<file path="src/rtl/serial_add_ctrl_if.sv">
// serial_add_ctrl_if -- operand/result bundle for the bit-serial adder.
//   start  : request to begin an addition (master -> slave)
//   a, b   : WIDTH-bit operands, sampled with start (master -> slave)
//   ci     : carry-in, sampled with start (master -> slave)
//   busy   : addition in progress (slave -> master)
//   done   : one-cycle pulse, sum/co newly valid (slave -> master)
//   sum    : registered low WIDTH bits of a+b+ci (slave -> master)
//   co     : registered carry-out, bit WIDTH of a+b+ci (slave -> master)
interface serial_add_ctrl_if #(
   parameter int unsigned WIDTH = 8
);
   logic             start;
   logic [WIDTH-1:0] a;
   logic [WIDTH-1:0] b;
   logic             ci;
   logic             busy;
   logic             done;
   logic [WIDTH-1:0] sum;
   logic             co;

   modport master (
      output start, a, b, ci,
      input  busy, done, sum, co
   );

   modport slave (
      input  start, a, b, ci,
      output busy, done, sum, co
   );
endinterface

</file>
<file path="src/rtl/serial_add_ctrl.sv">
// serial_add_ctrl -- bit-serial adder built around a single 1-bit full-adder
// cell, processing one operand bit per clock, LSB first.
//   clk   : clock, all state updates on the rising edge
//   rst_n : asynchronous active-low reset
//   bus   : serial_add_ctrl_if slave (start/a/b/ci in, busy/done/sum/co out)
// Timing: start sampled at edge k -> RUN for WIDTH cycles -> DONE (done=1)
// during the cycle after edge k+WIDTH -> IDLE. Issue interval WIDTH+2.
module serial_add_ctrl #(
   parameter int unsigned WIDTH = 8
) (
   input  logic              clk,
   input  logic              rst_n,
   serial_add_ctrl_if.slave  bus
);

   localparam int unsigned    CW   = (WIDTH > 1) ? $clog2(WIDTH) : 1;
   localparam logic [CW-1:0]  LAST = CW'(WIDTH - 1);

   typedef enum logic [1:0] {
      IDLE,
      RUN,
      DONE
   } state_t;

   state_t           state_q, state_d;
   logic [WIDTH-1:0] a_q, a_d;
   logic [WIDTH-1:0] b_q, b_d;
   logic [WIDTH-1:0] res_q, res_d;
   logic             carry_q, carry_d;
   logic [CW-1:0]    cnt_q, cnt_d;
   logic [WIDTH-1:0] sum_q, sum_d;
   logic             co_q, co_d;

   logic             bit_a, bit_b;
   logic             fa_s, fa_c;

   always_ff @(posedge clk or negedge rst_n) begin
      if (!rst_n) begin
         state_q <= IDLE;
         a_q     <= '0;
         b_q     <= '0;
         res_q   <= '0;
         carry_q <= 1'b0;
         cnt_q   <= '0;
         sum_q   <= '0;
         co_q    <= 1'b0;
      end else begin
         state_q <= state_d;
         a_q     <= a_d;
         b_q     <= b_d;
         res_q   <= res_d;
         carry_q <= carry_d;
         cnt_q   <= cnt_d;
         sum_q   <= sum_d;
         co_q    <= co_d;
      end
   end

   always_comb begin
      state_d = state_q;
      a_d     = a_q;
      b_d     = b_q;
      res_d   = res_q;
      carry_d = carry_q;
      cnt_d   = cnt_q;
      sum_d   = sum_q;
      co_d    = co_q;

      // The one full-adder cell, fed by the bit selected by the counter.
      bit_a = a_q[cnt_q];
      bit_b = b_q[cnt_q];
      fa_s  = bit_a ^ bit_b ^ carry_q;
      fa_c  = (bit_a & bit_b) | (carry_q & (bit_a ^ bit_b));

      unique case (state_q)
         IDLE: begin
            if (bus.start) begin
               a_d     = bus.a;
               b_d     = bus.b;
               carry_d = bus.ci;
               res_d   = '0;
               cnt_d   = '0;
               state_d = RUN;
            end
         end
         RUN: begin
            res_d[cnt_q] = fa_s;
            carry_d      = fa_c;
            cnt_d        = cnt_q + 1'b1;
            // Final bit: publish the result including the bit written this
            // cycle, so sum/co only ever change on completion.
            if (cnt_q == LAST) begin
               sum_d   = res_d;
               co_d    = fa_c;
               state_d = DONE;
            end
         end
         DONE: begin
            state_d = IDLE;
         end
         default: begin
            state_d = IDLE;
         end
      endcase
   end

   assign bus.busy = (state_q == RUN);
   assign bus.done = (state_q == DONE);
   assign bus.sum  = sum_q;
   assign bus.co   = co_q;

endmodule

</file>
<file path="src/flat_wrapper.sv">
// flat-port wrapper written by rule: the top's interface ports become plain ports
module serial_add_ctrl_flat 
#(
   parameter int unsigned WIDTH = 8
)
  (clk, rst_n, bus_start, bus_a, bus_b, bus_ci, bus_busy, bus_done, bus_sum, bus_co);
  serial_add_ctrl_if #(.WIDTH(WIDTH)) bus_i ();
  input  logic clk;
  input  logic rst_n;
  input wire logic [$bits(bus_i.start)-1:0] bus_start;
  input wire logic [$bits(bus_i.a)-1:0] bus_a;
  input wire logic [$bits(bus_i.b)-1:0] bus_b;
  input wire logic [$bits(bus_i.ci)-1:0] bus_ci;
  output wire logic [$bits(bus_i.busy)-1:0] bus_busy;
  output wire logic [$bits(bus_i.done)-1:0] bus_done;
  output wire logic [$bits(bus_i.sum)-1:0] bus_sum;
  output wire logic [$bits(bus_i.co)-1:0] bus_co;
  assign bus_i.start = bus_start;
  assign bus_i.a = bus_a;
  assign bus_i.b = bus_b;
  assign bus_i.ci = bus_ci;
  assign bus_busy = bus_i.busy;
  assign bus_done = bus_i.done;
  assign bus_sum = bus_i.sum;
  assign bus_co = bus_i.co;
  serial_add_ctrl #(.WIDTH(WIDTH)) u_core (.clk(clk), .rst_n(rst_n), .bus(bus_i));
endmodule
</file>
<file path="config.mk">
export PLATFORM = asap7
export DESIGN_NAME = serial_add_ctrl_flat
export DESIGN_NICKNAME = d
export VERILOG_FILES = /design/src/rtl/serial_add_ctrl_if.sv /design/src/rtl/serial_add_ctrl.sv /design/src/flat_wrapper.sv
export SDC_FILE = /design/constraint.sdc
export NUM_CORES = 1
export LEC_CHECK = 0
export ABC_AREA = 1
export CELL_PAD_IN_SITES_DETAIL_PLACEMENT = 0
export CELL_PAD_IN_SITES_GLOBAL_PLACEMENT = 2
export CORE_MARGIN = 1
export CORE_UTILIZATION = 45
export CORNER = TC
export DETAILED_ROUTE_END_ITERATION = 8
export DONT_BUFFER_PORTS = 1
export PLACE_DENSITY_LB_ADDON = 0.1
export SYNTH_ARGS = -nofsm -noshare
export SYNTH_HDL_FRONTEND = slang
export SYNTH_SLANG_ARGS = --single-unit
</file>
<file path="constraint.sdc">
# times in ps, capacitances in fF
create_clock -name clk -period 566 [get_ports clk]
set_clock_uncertainty 10 [all_clocks]
set_input_delay 84.9 -clock clk [delete_from_list [all_inputs] [get_ports clk]]
set_output_delay 84.9 -clock clk [all_outputs]
set_load 10 [all_outputs]
</file>
==> results of run 1 <==
==> what timing repair did <==
action,4_1_cts,5_1_grt
resized for setup,0,0
hold buffers,1,0
endpoints found under the hold margin,38,0
==> final cells by class <==
class	instances	area, um^2
multi-input cells	142	14.4
repair buffers	4	0.335
tie cells	38	1.66
clock buffers	7	0.773
well taps	60	1.75
flip-flops and latches	38	14.4
fillers	391	32.7
inverters	29	1.34
==> cell usage in the layout (no fill, tap or decap), types with 6 or more instances in the layout <==
cell,count
TIEHIx1,38
OAI21x1,23
NAND2x1,24
BUFx2,6
AO21x1,20
INVx1,25
OR2x2,13
NOR2x1,23
AOI21x1,27
DFFASRHQNx1,38
==> registers in the layout, summed over array words and instances, names as in the netlist <==
| signal | cells |
|---|---|
| u_core.a_q | 8 |
| u_core.b_q | 8 |
| u_core.bus.co | 1 |
| u_core.bus.sum | 8 |
| u_core.carry_q | 1 |
| u_core.cnt_q | 3 |
| u_core.res_q | 7 |
| u_core.state_q | 2 |
==> worst paths after layout <==
kind                                             start  depth (start not counted)                          end  slack (ps)
setup reg to reg           u_core.cnt_q[2]$_DFFE_PN0P_                          8  u_core.res_q[3]$_DFFE_PN0P_         163
setup / recovery           u_core.cnt_q[2]$_DFFE_PN0P_                          8  u_core.res_q[3]$_DFFE_PN0P_         163
max in group asynchronous                        rst_n                          1  u_core.res_q[3]$_DFFE_PN0P_         465
hold / removal                                bus_a[7]                          1    u_core.a_q[7]$_DFFE_PN0P_          19
min in group asynchronous                        rst_n                          1    u_core.a_q[6]$_DFFE_PN0P_          46
hold reg to reg             u_core.carry_q$_DFFE_PN0P_                          1   u_core.carry_q$_DFFE_PN0P_          45
==> cells by family after synthesis <==
kind of cell	count (synthesis)
adders and majority gates	1
buffers and inverters	41
AOI/OAI and AO/OA	72
DFF	38
other	1
and+or+nand+nor	69
==> report_power, final <==
| group | switching (mW) | total (mW) | internal (mW) |
|---|---|---|---|
| registers | 0.0349 | 0.166 | 0.131 |
| logic | 0.195 | 0.286 | 0.0912 |
| clock network | 0.0253 | 0.0491 | 0.0238 |
| total | 0.255 | 0.501 | 0.246 |
==> routing by layer <==
| metal | global-route usage [%] | share of wire (%) | vias to the layer above |
|---|---|---|---|
| M1 | - | - | 730 |
| M2 | 13.8 | 41 | 1012 |
| M3 | 11.7 | 46 | 79 |
| M4 | 2.68 | 8.2 | 24 |
| M5 | 2.32 | 4.4 | 0 |
| M6 | 0 | 0 | 0 |
| M7 | 0 | 0 | - |
==> flow_summary.ini, run 1 <==
[status]
status = completed

[clock_tree]
cts_tree = built
clk_latency_ps = 53
h-tree-depth = 2
path_clk_slew_ps = 35
cts_setup_buffers = 0
root_buffer = BUFx2
cts_buffers = 5
clockBufferDepth = 2
cts_sinks = 38

[logic_synthesis]
synth_common_cells = 38 x DFFASRHQNx1, 27 x AOI21x1, 25 x INVx1
synth_xor_area_share_pct = 0
yosys_warnings = 1
ys_seq_elements = 38
synth_seq_area_share_pct = 45.9
synth_cell_type_count = 22
synth_flop_cell = DFFASRHQNx1
synth_top_area_cell = DFFASRHQNx1
synth_top_cell_area_share_pct = 45.9
synthesis.area_um2 = 31.4
yosys.area_share.simple_pct = 20.5
syn_area_per_cell_um2 = 0.141
synthArstFlopShare_pct = 100
synth_compound_area_share_pct = 24.8
synth-adder-area-share_pct = 0.650
syn_inst = 222
synthTopCellsByArea = DFFASRHQNx1 46%, AOI21x1 10%, OAI21x1 8.5%
yosysMostFrequentCell = DFFASRHQNx1
synth_comb_area_leader = compound AO/OA/AOI/OAI gates

[timing]
hold_viol_final = 0
clock.fmax_mhz = 2480
setup_viol = 0
setup_slack_ps = 163
rsz0062_at_grt = no
fin_crit_ps = 403
maxSlewViolCount = 0
fin_crit_sh_pct = 71.2
tightest_slew_ps = 217
maxSlewHeadroom_pct = 32.2
tns_ps = 0
holdWs_ps = 19.1

[routing]
m3_length_um = 230
routed_wl_um = 497
drt-initial-drc-count = 15
ant_nets = 0
via_per_inst = 5.80
m2Wirelength_um = 203
drt_pass1_iterations = 3
drc_errors = 0
wl_per_cell_um = 1.56
vias = 1845
routed-wl-m4_um = 41

[worst_setup_path]
slowest_stage = DFFASRHQNx1
slowest_delay_ps = 120
critPathBufInv = 3
critPathMaxFanout = 12
worstSetupPathType = register to register
cp_top_family = buffers and inverters
cpMostUsedCell = OAI21x1
worst_ep_required_time_ps = 588
cp-end-kind = register
startpoint_type = register
crit_chain = INVx2 > OAI21x1 > NAND2x1 > FAx1 > BUFx3 > INVx1 > AOI21x1 > OAI21x1
worst-endpoint-arrival_ps = 425

[placement]
place_ws_ps = 164
port-buffer-count = 0
dp_hpwl_um = 370
postPlaceCellArea_um2 = 33.8
gp_congestion = 0.538
placed_cells = 310

[floorplanning]
dieArea_um2 = 107
die_h_um = 10.4
core.rowCount = 30
core_area_um2 = 67.4
io_pins = 31
dieWidth_um = 10.4
start_util_pct = 46.6

[power_and_ir_drop]
p_leak_nw = 19.9
p_per_area_nw_per_um2 = 14400
ir_worst_vdd_v = 0.00275
fin_total_pwr_mw = 0.501

[cells_and_area]
final_net_count = 279
design_area_um2 = 34.7
drive_gt1_share_pct = 13.6
utilization_pct = 51.5
stdcell_count = 318
num_antenna_cells = 0
area_delta_synth_final_pct = 10.5

[global_route]
grt.total_usage_pct = 6.20
grt_pass1_wl_um = 857
grt_remaining_overflow = 0
grt_pass1_vias = 1846
grt_max_degree = 39

[job]
cap_violations = 0

[min_path]
hp-class = input pin to register
Power figures use the tool's default switching activity.
==> run 2, diff against run 1 <==
Settings changed: ABC_AREA 1 to 0, CORE_UTILIZATION 45 to 38.
Clock period 566 ps to 330 ps, I/O delays scaled along.
==> flow_summary.ini, run 2 <==
[power_and_ir_drop]
p_per_area_nw_per_um2 = 24300
share_comb_of_total_power_pct = 62.6
p_clk_share_pct = 7.3
power.switching_mw = 0.371
p_int_mw = 0.495
switching_share_pct = 42.9
p_seq_share_pct = 30.1
p_leak_nw = 22.5
ir_worst_vdd_v = 0.00506

[routing]
m2Wirelength_um = 184
via_per_inst = 5.80
drc_errors = 0
routed-wl-m4_um = 44
drt-initial-drc-count = 68
routed_wl_um = 520
vias = 2000
wl_per_cell_um = 1.51
drt_pass1_iterations = 4
ant_nets = 0
m3_length_um = 275

[worst_setup_path]
worstReg2RegStart = u_core.cnt_q[0]$_DFFE_PN0P_
crit_path_start = u_core.cnt_q[0]$_DFFE_PN0P_
worst-endpoint-arrival_ps = 376
cp-end-kind = register
r2r_end = u_core.bus.sum[7]$_DFFE_PN0P_
worst_ep_required_time_ps = 356
critPathMaxFanout = 6
startpoint_type = register
r2r_slack_ps = -19
worstSetupPathType = register to register
r2r_cells = 8

[clock_tree]
cts_buffers = 5
h-tree-depth = 2
clockBufferDepth = 2
root_buffer = BUFx2
cts_tree = built
cts_sinks = 38
path_clk_slew_ps = 33
clk_latency_ps = 52

[min_path]
hold_end = u_core.carry_q$_DFFE_PN0P_
whs_path_depth = 3
hp-class = input pin to register
timing.hold.worst.start = bus_ci

[status]
violations = negative setup slack
status = finished, violations left

[floorplanning]
core_area_um2 = 71.9
die_h_um = 10.6
dieArea_um2 = 113
start_util_pct = 39.5
io_pins = 31
dieWidth_um = 10.6
core.rowCount = 31

[cells_and_area]
design_area_um2 = 35.7
stdcell_count = 345
area_delta_synth_final_pct = 25.7
num_antenna_cells = 0
utilization_pct = 49.6
final_net_count = 304
drive_gt1_share_pct = 34.6
fillers = 388
final_cell_mix = 38 x DFFASRHQNx1, 38 x TIEHIx1, 37 x BUFx2

[timing]
setup_viol = 8
fin_crit_ps = 349
rsz0062_at_grt = yes
clock.fmax_mhz = 2860
fin_crit_sh_pct = 106
tightest_slew_ps = 173
hold_viol_final = 0
setup_slack_ps = -19.3
maxSlewViolCount = 0
holdWs_ps = 5.40
maxSlewHeadroom_pct = 45.8

[logic_synthesis]
ys_seq_elements = 38
synth_seq_area_share_pct = 50.8
synth_common_cells = 38 x DFFASRHQNx1, 27 x AO21x1, 27 x INVx1
synthArstFlopShare_pct = 100
synthTopCellsByArea = DFFASRHQNx1 51%, AO21x1 8.3%, NAND2x1 4.9%
synth_flop_cell = DFFASRHQNx1
syn_area_per_cell_um2 = 0.146
yosys_warnings = 1
synth_top_cell_area_share_pct = 50.8
synthesis.area_um2 = 28.4
synth_top_area_cell = DFFASRHQNx1
synth_cell_type_count = 29
syn_inst = 195
yosysMostFrequentCell = DFFASRHQNx1

[global_route]
grt_max_degree = 39
grt_pass1_wl_um = 852
grt_pass1_vias = 1852
grt.total_usage_pct = 5.94
grt_remaining_overflow = 0

[job]
cap_violations = 0

[placement]
dp_hpwl_um = 371
port-buffer-count = 0
placed_cells = 304
gp_congestion = 0.513
place_ws_ps = -35.8
postPlaceCellArea_um2 = 32.3
-- run 2: worst max-delay path, cell delays in order (launching register included) --
cell and delay (ps):
DFFASRHQNx1 85, OA211x2 53, OR4x1 34, OA21x2 22
FAx1 48, BUFx3 29, BUFx6f 19, NAND2x2 9
OA21x2 22
-- run 2: cell type report --
type                       count  area (um^2)  share of cell area [%]
timing repair buffer          55         4.49                    12.6
sequential                    38         14.4                    40.4
tie                           38         1.66                    4.66
tap                           62         1.81                    5.07
multi-input combinational    116         11.4                    32.0
clock buffer                   7        0.510                    1.43
inverter                      29         1.37                    3.84
-- run 2: repair_timing --
action                                  4_1_cts  5_1_grt
gates resized for setup                       4        2
hold buffers                                 14       16
endpoints found under the setup margin        9       10
hold endpoints to repair                     51       16
pin swaps                                     4        4
setup buffers                                 4        0
cloned                                        0        0
-- run 2: metal layers --
metal	vias up	global-route usage [%]	part of all wire, %
M1	774	-	-
M2	1095	11.5	35
M3	106	12.8	53
M4	25	2.74	8.5
M6	0	0	0
M5	0	1.76	2.9
M7	-	0	0
-- run 2: per-stage QoR --
step	power [mW]	setup TNS, ps
6_report	0.866	-106
5_1_grt	0.901	-196
4_1_cts	0.864	-53.5
3_5_place_dp	0.749	-269
3_3_place_gp	0.747	-228
2_1_floorplan	0.667	-385
-- run 2: kinds of logic (layout without fill, tap and decap cells) --
kind of cell / count (synthesis) / after routing / share of synthesized area, %
adder cells (fa/ha/maj): 1 / 1 / 0.719
flip-flops: 38 / 38 / 50.8
AO/OA/AOI/OAI: 58 / 58 / 21.2
AND/OR/NAND/NOR: 57 / 57 / 17.9
other: 1 / 38 / 0.154
buffers and inverters: 40 / 91 / 9.25
-- run 2: worst max path at each step --
stage                                               end  cells after the start
after floorplan             u_core.res_q[4]$_DFFE_PN0P_                      7
after global placement      u_core.res_q[2]$_DFFE_PN0P_                      8
after detailed placement    u_core.res_q[2]$_DFFE_PN0P_                      8
after CTS                 u_core.bus.sum[7]$_DFFE_PN0P_                      8
after global routing      u_core.bus.sum[7]$_DFFE_PN0P_                      8
final                     u_core.bus.sum[7]$_DFFE_PN0P_                      8
-- run 2: power groups by stage --
stage                     combinational [mW]  sequential [mW]  clock [mW]
after floorplan                        0.408            0.259           0
after global placement                 0.481            0.265           0
after detailed placement               0.484            0.265           0
after CTS                              0.538            0.261      0.0653
after global routing                   0.568            0.264      0.0686
final                                  0.542            0.260      0.0634
==> run 3, diff against run 2 <==
--- a/config.mk
+++ b/config.mk
@@ -15,2 +15,4 @@
 export DONT_BUFFER_PORTS = 1
+export GPL_TIMING_DRIVEN = 0
+export HOLD_SLACK_MARGIN = 3.0
 export PLACE_DENSITY_LB_ADDON = 0.1
==> constraint.sdc (replaced) <==
# times in ps, capacitances in fF
create_clock -name clk -period 330 [get_ports clk]
set_clock_uncertainty 10 [all_clocks]
set_input_delay 0 -clock clk [delete_from_list [all_inputs] [get_ports clk]]
set_output_delay 0 -clock clk [all_outputs]
set_load 10 [all_outputs]
==> flow_summary.ini, run 3 (synthesis results as in run 2) <==
[timing]
rsz0062_at_grt = yes
fin_crit_ps = 348
clock.fmax_mhz = 2870
hold_viol_final = 0
maxSlewHeadroom_pct = 44.9
maxSlewViolCount = 0
fin_crit_sh_pct = 105
setup_slack_ps = -18.0
tightest_slew_ps = 176
setup_viol = 9

[clock_tree]
clockBufferDepth = 2
cts_sinks = 38
path_clk_slew_ps = 33
clk_latency_ps = 53
root_buffer = BUFx2
h-tree-depth = 2
cts_tree = built
cts_buffers = 5

[routing]
drt-initial-drc-count = 38
via_per_inst = 5.61
vias = 2242
ant_nets = 0
routed_wl_um = 627
drt_pass1_iterations = 3
m3_length_um = 342
routed-wl-m4_um = 42
wl_per_cell_um = 1.57
drc_errors = 0
m2Wirelength_um = 222

[global_route]
grt_max_degree = 39
grt.total_usage_pct = 7.42
grt_pass1_wl_um = 1060
grt_remaining_overflow = 0
grt_pass1_vias = 2287

[min_path]
hold_end = u_core.carry_q$_DFFE_PN0P_
hp-class = input pin to register
whs_path_depth = 5
timing.hold.worst.start = bus_start

[cells_and_area]
num_antenna_cells = 0
final_net_count = 359
final_cell_mix = 97 x BUFx2, 38 x DFFASRHQNx1, 38 x TIEHIx1
layout_commonest_cell = BUFx2
area_delta_synth_final_pct = 42.4
fillers = 386
drive_gt1_share_pct = 45.0

[job]
cap_violations = 0

[worst_setup_path]
slowest_stage = DFFASRHQNx1
crit_path_start = u_core.cnt_q[1]$_DFFE_PN0P_
cp-end-kind = register
worst_ep_required_time_ps = 360
r2r_slack_ps = -18
worstReg2RegStart = u_core.cnt_q[1]$_DFFE_PN0P_
slowest_delay_ps = 66
critPathMaxFanout = 7
worst-endpoint-arrival_ps = 378
crit_chain = BUFx6f > BUFx12f > OA211x2 > OR4x1 > OA21x2 > FAx1 > BUFx3 > BUFx6f > NAND2x2 > OA21x2
worstSetupPathType = register to register
r2r_cells = 10
r2r_end = u_core.bus.sum[7]$_DFFE_PN0P_
startpoint_type = register

[placement]
dp_hpwl_um = 384
port-buffer-count = 0
gp_congestion = 0.507
place_ws_ps = -88.6

[floorplanning]
core_area_um2 = 71.9
io_pins = 31
dieArea_um2 = 113
dieWidth_um = 10.6
die_h_um = 10.6
start_util_pct = 39.5
core.rowCount = 31

[power_and_ir_drop]
share_comb_of_total_power_pct = 65.9
fin_total_pwr_mw = 0.947
p_leak_nw = 28.5
p_seq_share_pct = 27.3
p_clk_share_pct = 6.8
power.switching_mw = 0.396
p_int_mw = 0.551
ir_worst_vdd_v = 0.00554
p_per_area_nw_per_um2 = 23400
switching_share_pct = 41.8

[status]
violations = negative setup slack
status = finished, violations left
==> run 3: changes by cell type in the layout (fill, tap and decap cells not counted), sizes merged <==
cell,before,now
BUF,62,117
==> run 3: how the worst max path moves through the flow <==
stage | to | slack (ps) | depth (start not counted)
detailed placement | u_core.res_q[0]$_DFFE_PN0P_ | -89 | 7
finish | u_core.bus.sum[7]$_DFFE_PN0P_ | -18 | 10
global placement | u_core.res_q[0]$_DFFE_PN0P_ | -88 | 7
CTS | u_core.bus.sum[7]$_DFFE_PN0P_ | -17 | 11
global route | u_core.res_q[0]$_DFFE_PN0P_ | -29 | 9
floorplan | u_core.res_q[4]$_DFFE_PN0P_ | -51 | 7
==> run 3: final cells by class <==
type | count | area, um^2 | area share [%]
Sequential cell | 38 | 14.4 | 35.7
Multi-Input combinational cell | 116 | 11.5 | 28.5
Timing Repair Buffer | 99 | 7.57 | 18.7
Tap cell | 62 | 1.81 | 4.47
Tie cell | 38 | 1.66 | 4.11
Buffer | 11 | 1.56 | 3.86
Inverter | 29 | 1.36 | 3.36
Clock buffer | 7 | 0.510 | 1.26
==> run 3: stage by stage <==
| step | instances | utilization (%) | hold WS, ps | cell area, um^2 | TNS [ps] |
|---|---|---|---|---|---|
| floorplan | 232 | - | -31.2 | 30.0 | -385 |
| global placement | 294 | 44.3 | -30.2 | 31.9 | -672 |
| detailed placement | 294 | 44.3 | -30.3 | 31.9 | -666 |
| CTS | 398 | 55.8 | 4.85 | 40.1 | -127 |
| global route | 400 | 56.2 | 3.53 | 40.4 | -214 |
| finish | 400 | 56.2 | 5.86 | 40.4 | -123 |
==> run 3: power groups by stage <==
stage	registers [mW]	clock network [mW]	logic, mW
2_1_floorplan	0.259	0	0.408
3_3_place_gp	0.263	0	0.444
3_5_place_dp	0.263	0	0.447
4_1_cts	0.258	0.0656	0.613
5_1_grt	0.262	0.0696	0.653
6_report	0.258	0.0643	0.624
==> run 3: per-layer routing <==
layer	track usage (%)	up-vias	share of wire (%)
M5	2.03	0	3.2
M1	-	884	-
M2	14.7	1231	35
M6	0	0	0
M3	17.0	103	55
M4	2.06	24	6.7
M7	0	-	0
==> run 3: worst max-delay path: cells and delay by family (launching register included) <==
family          cells  cell delay [ps]
fa+ha+maj           1               46
buf+inv             4               95
compound gates      3               73
simple gates        2               43
flops               1               66
==> run 3: repair_timing <==
item,CTS,global route
hold endpoints to repair,66,0
resized for setup,10,1
hold buffers,87,0
pin swaps,6,5
endpoints found under the setup margin,9,9
setup buffers,10,2
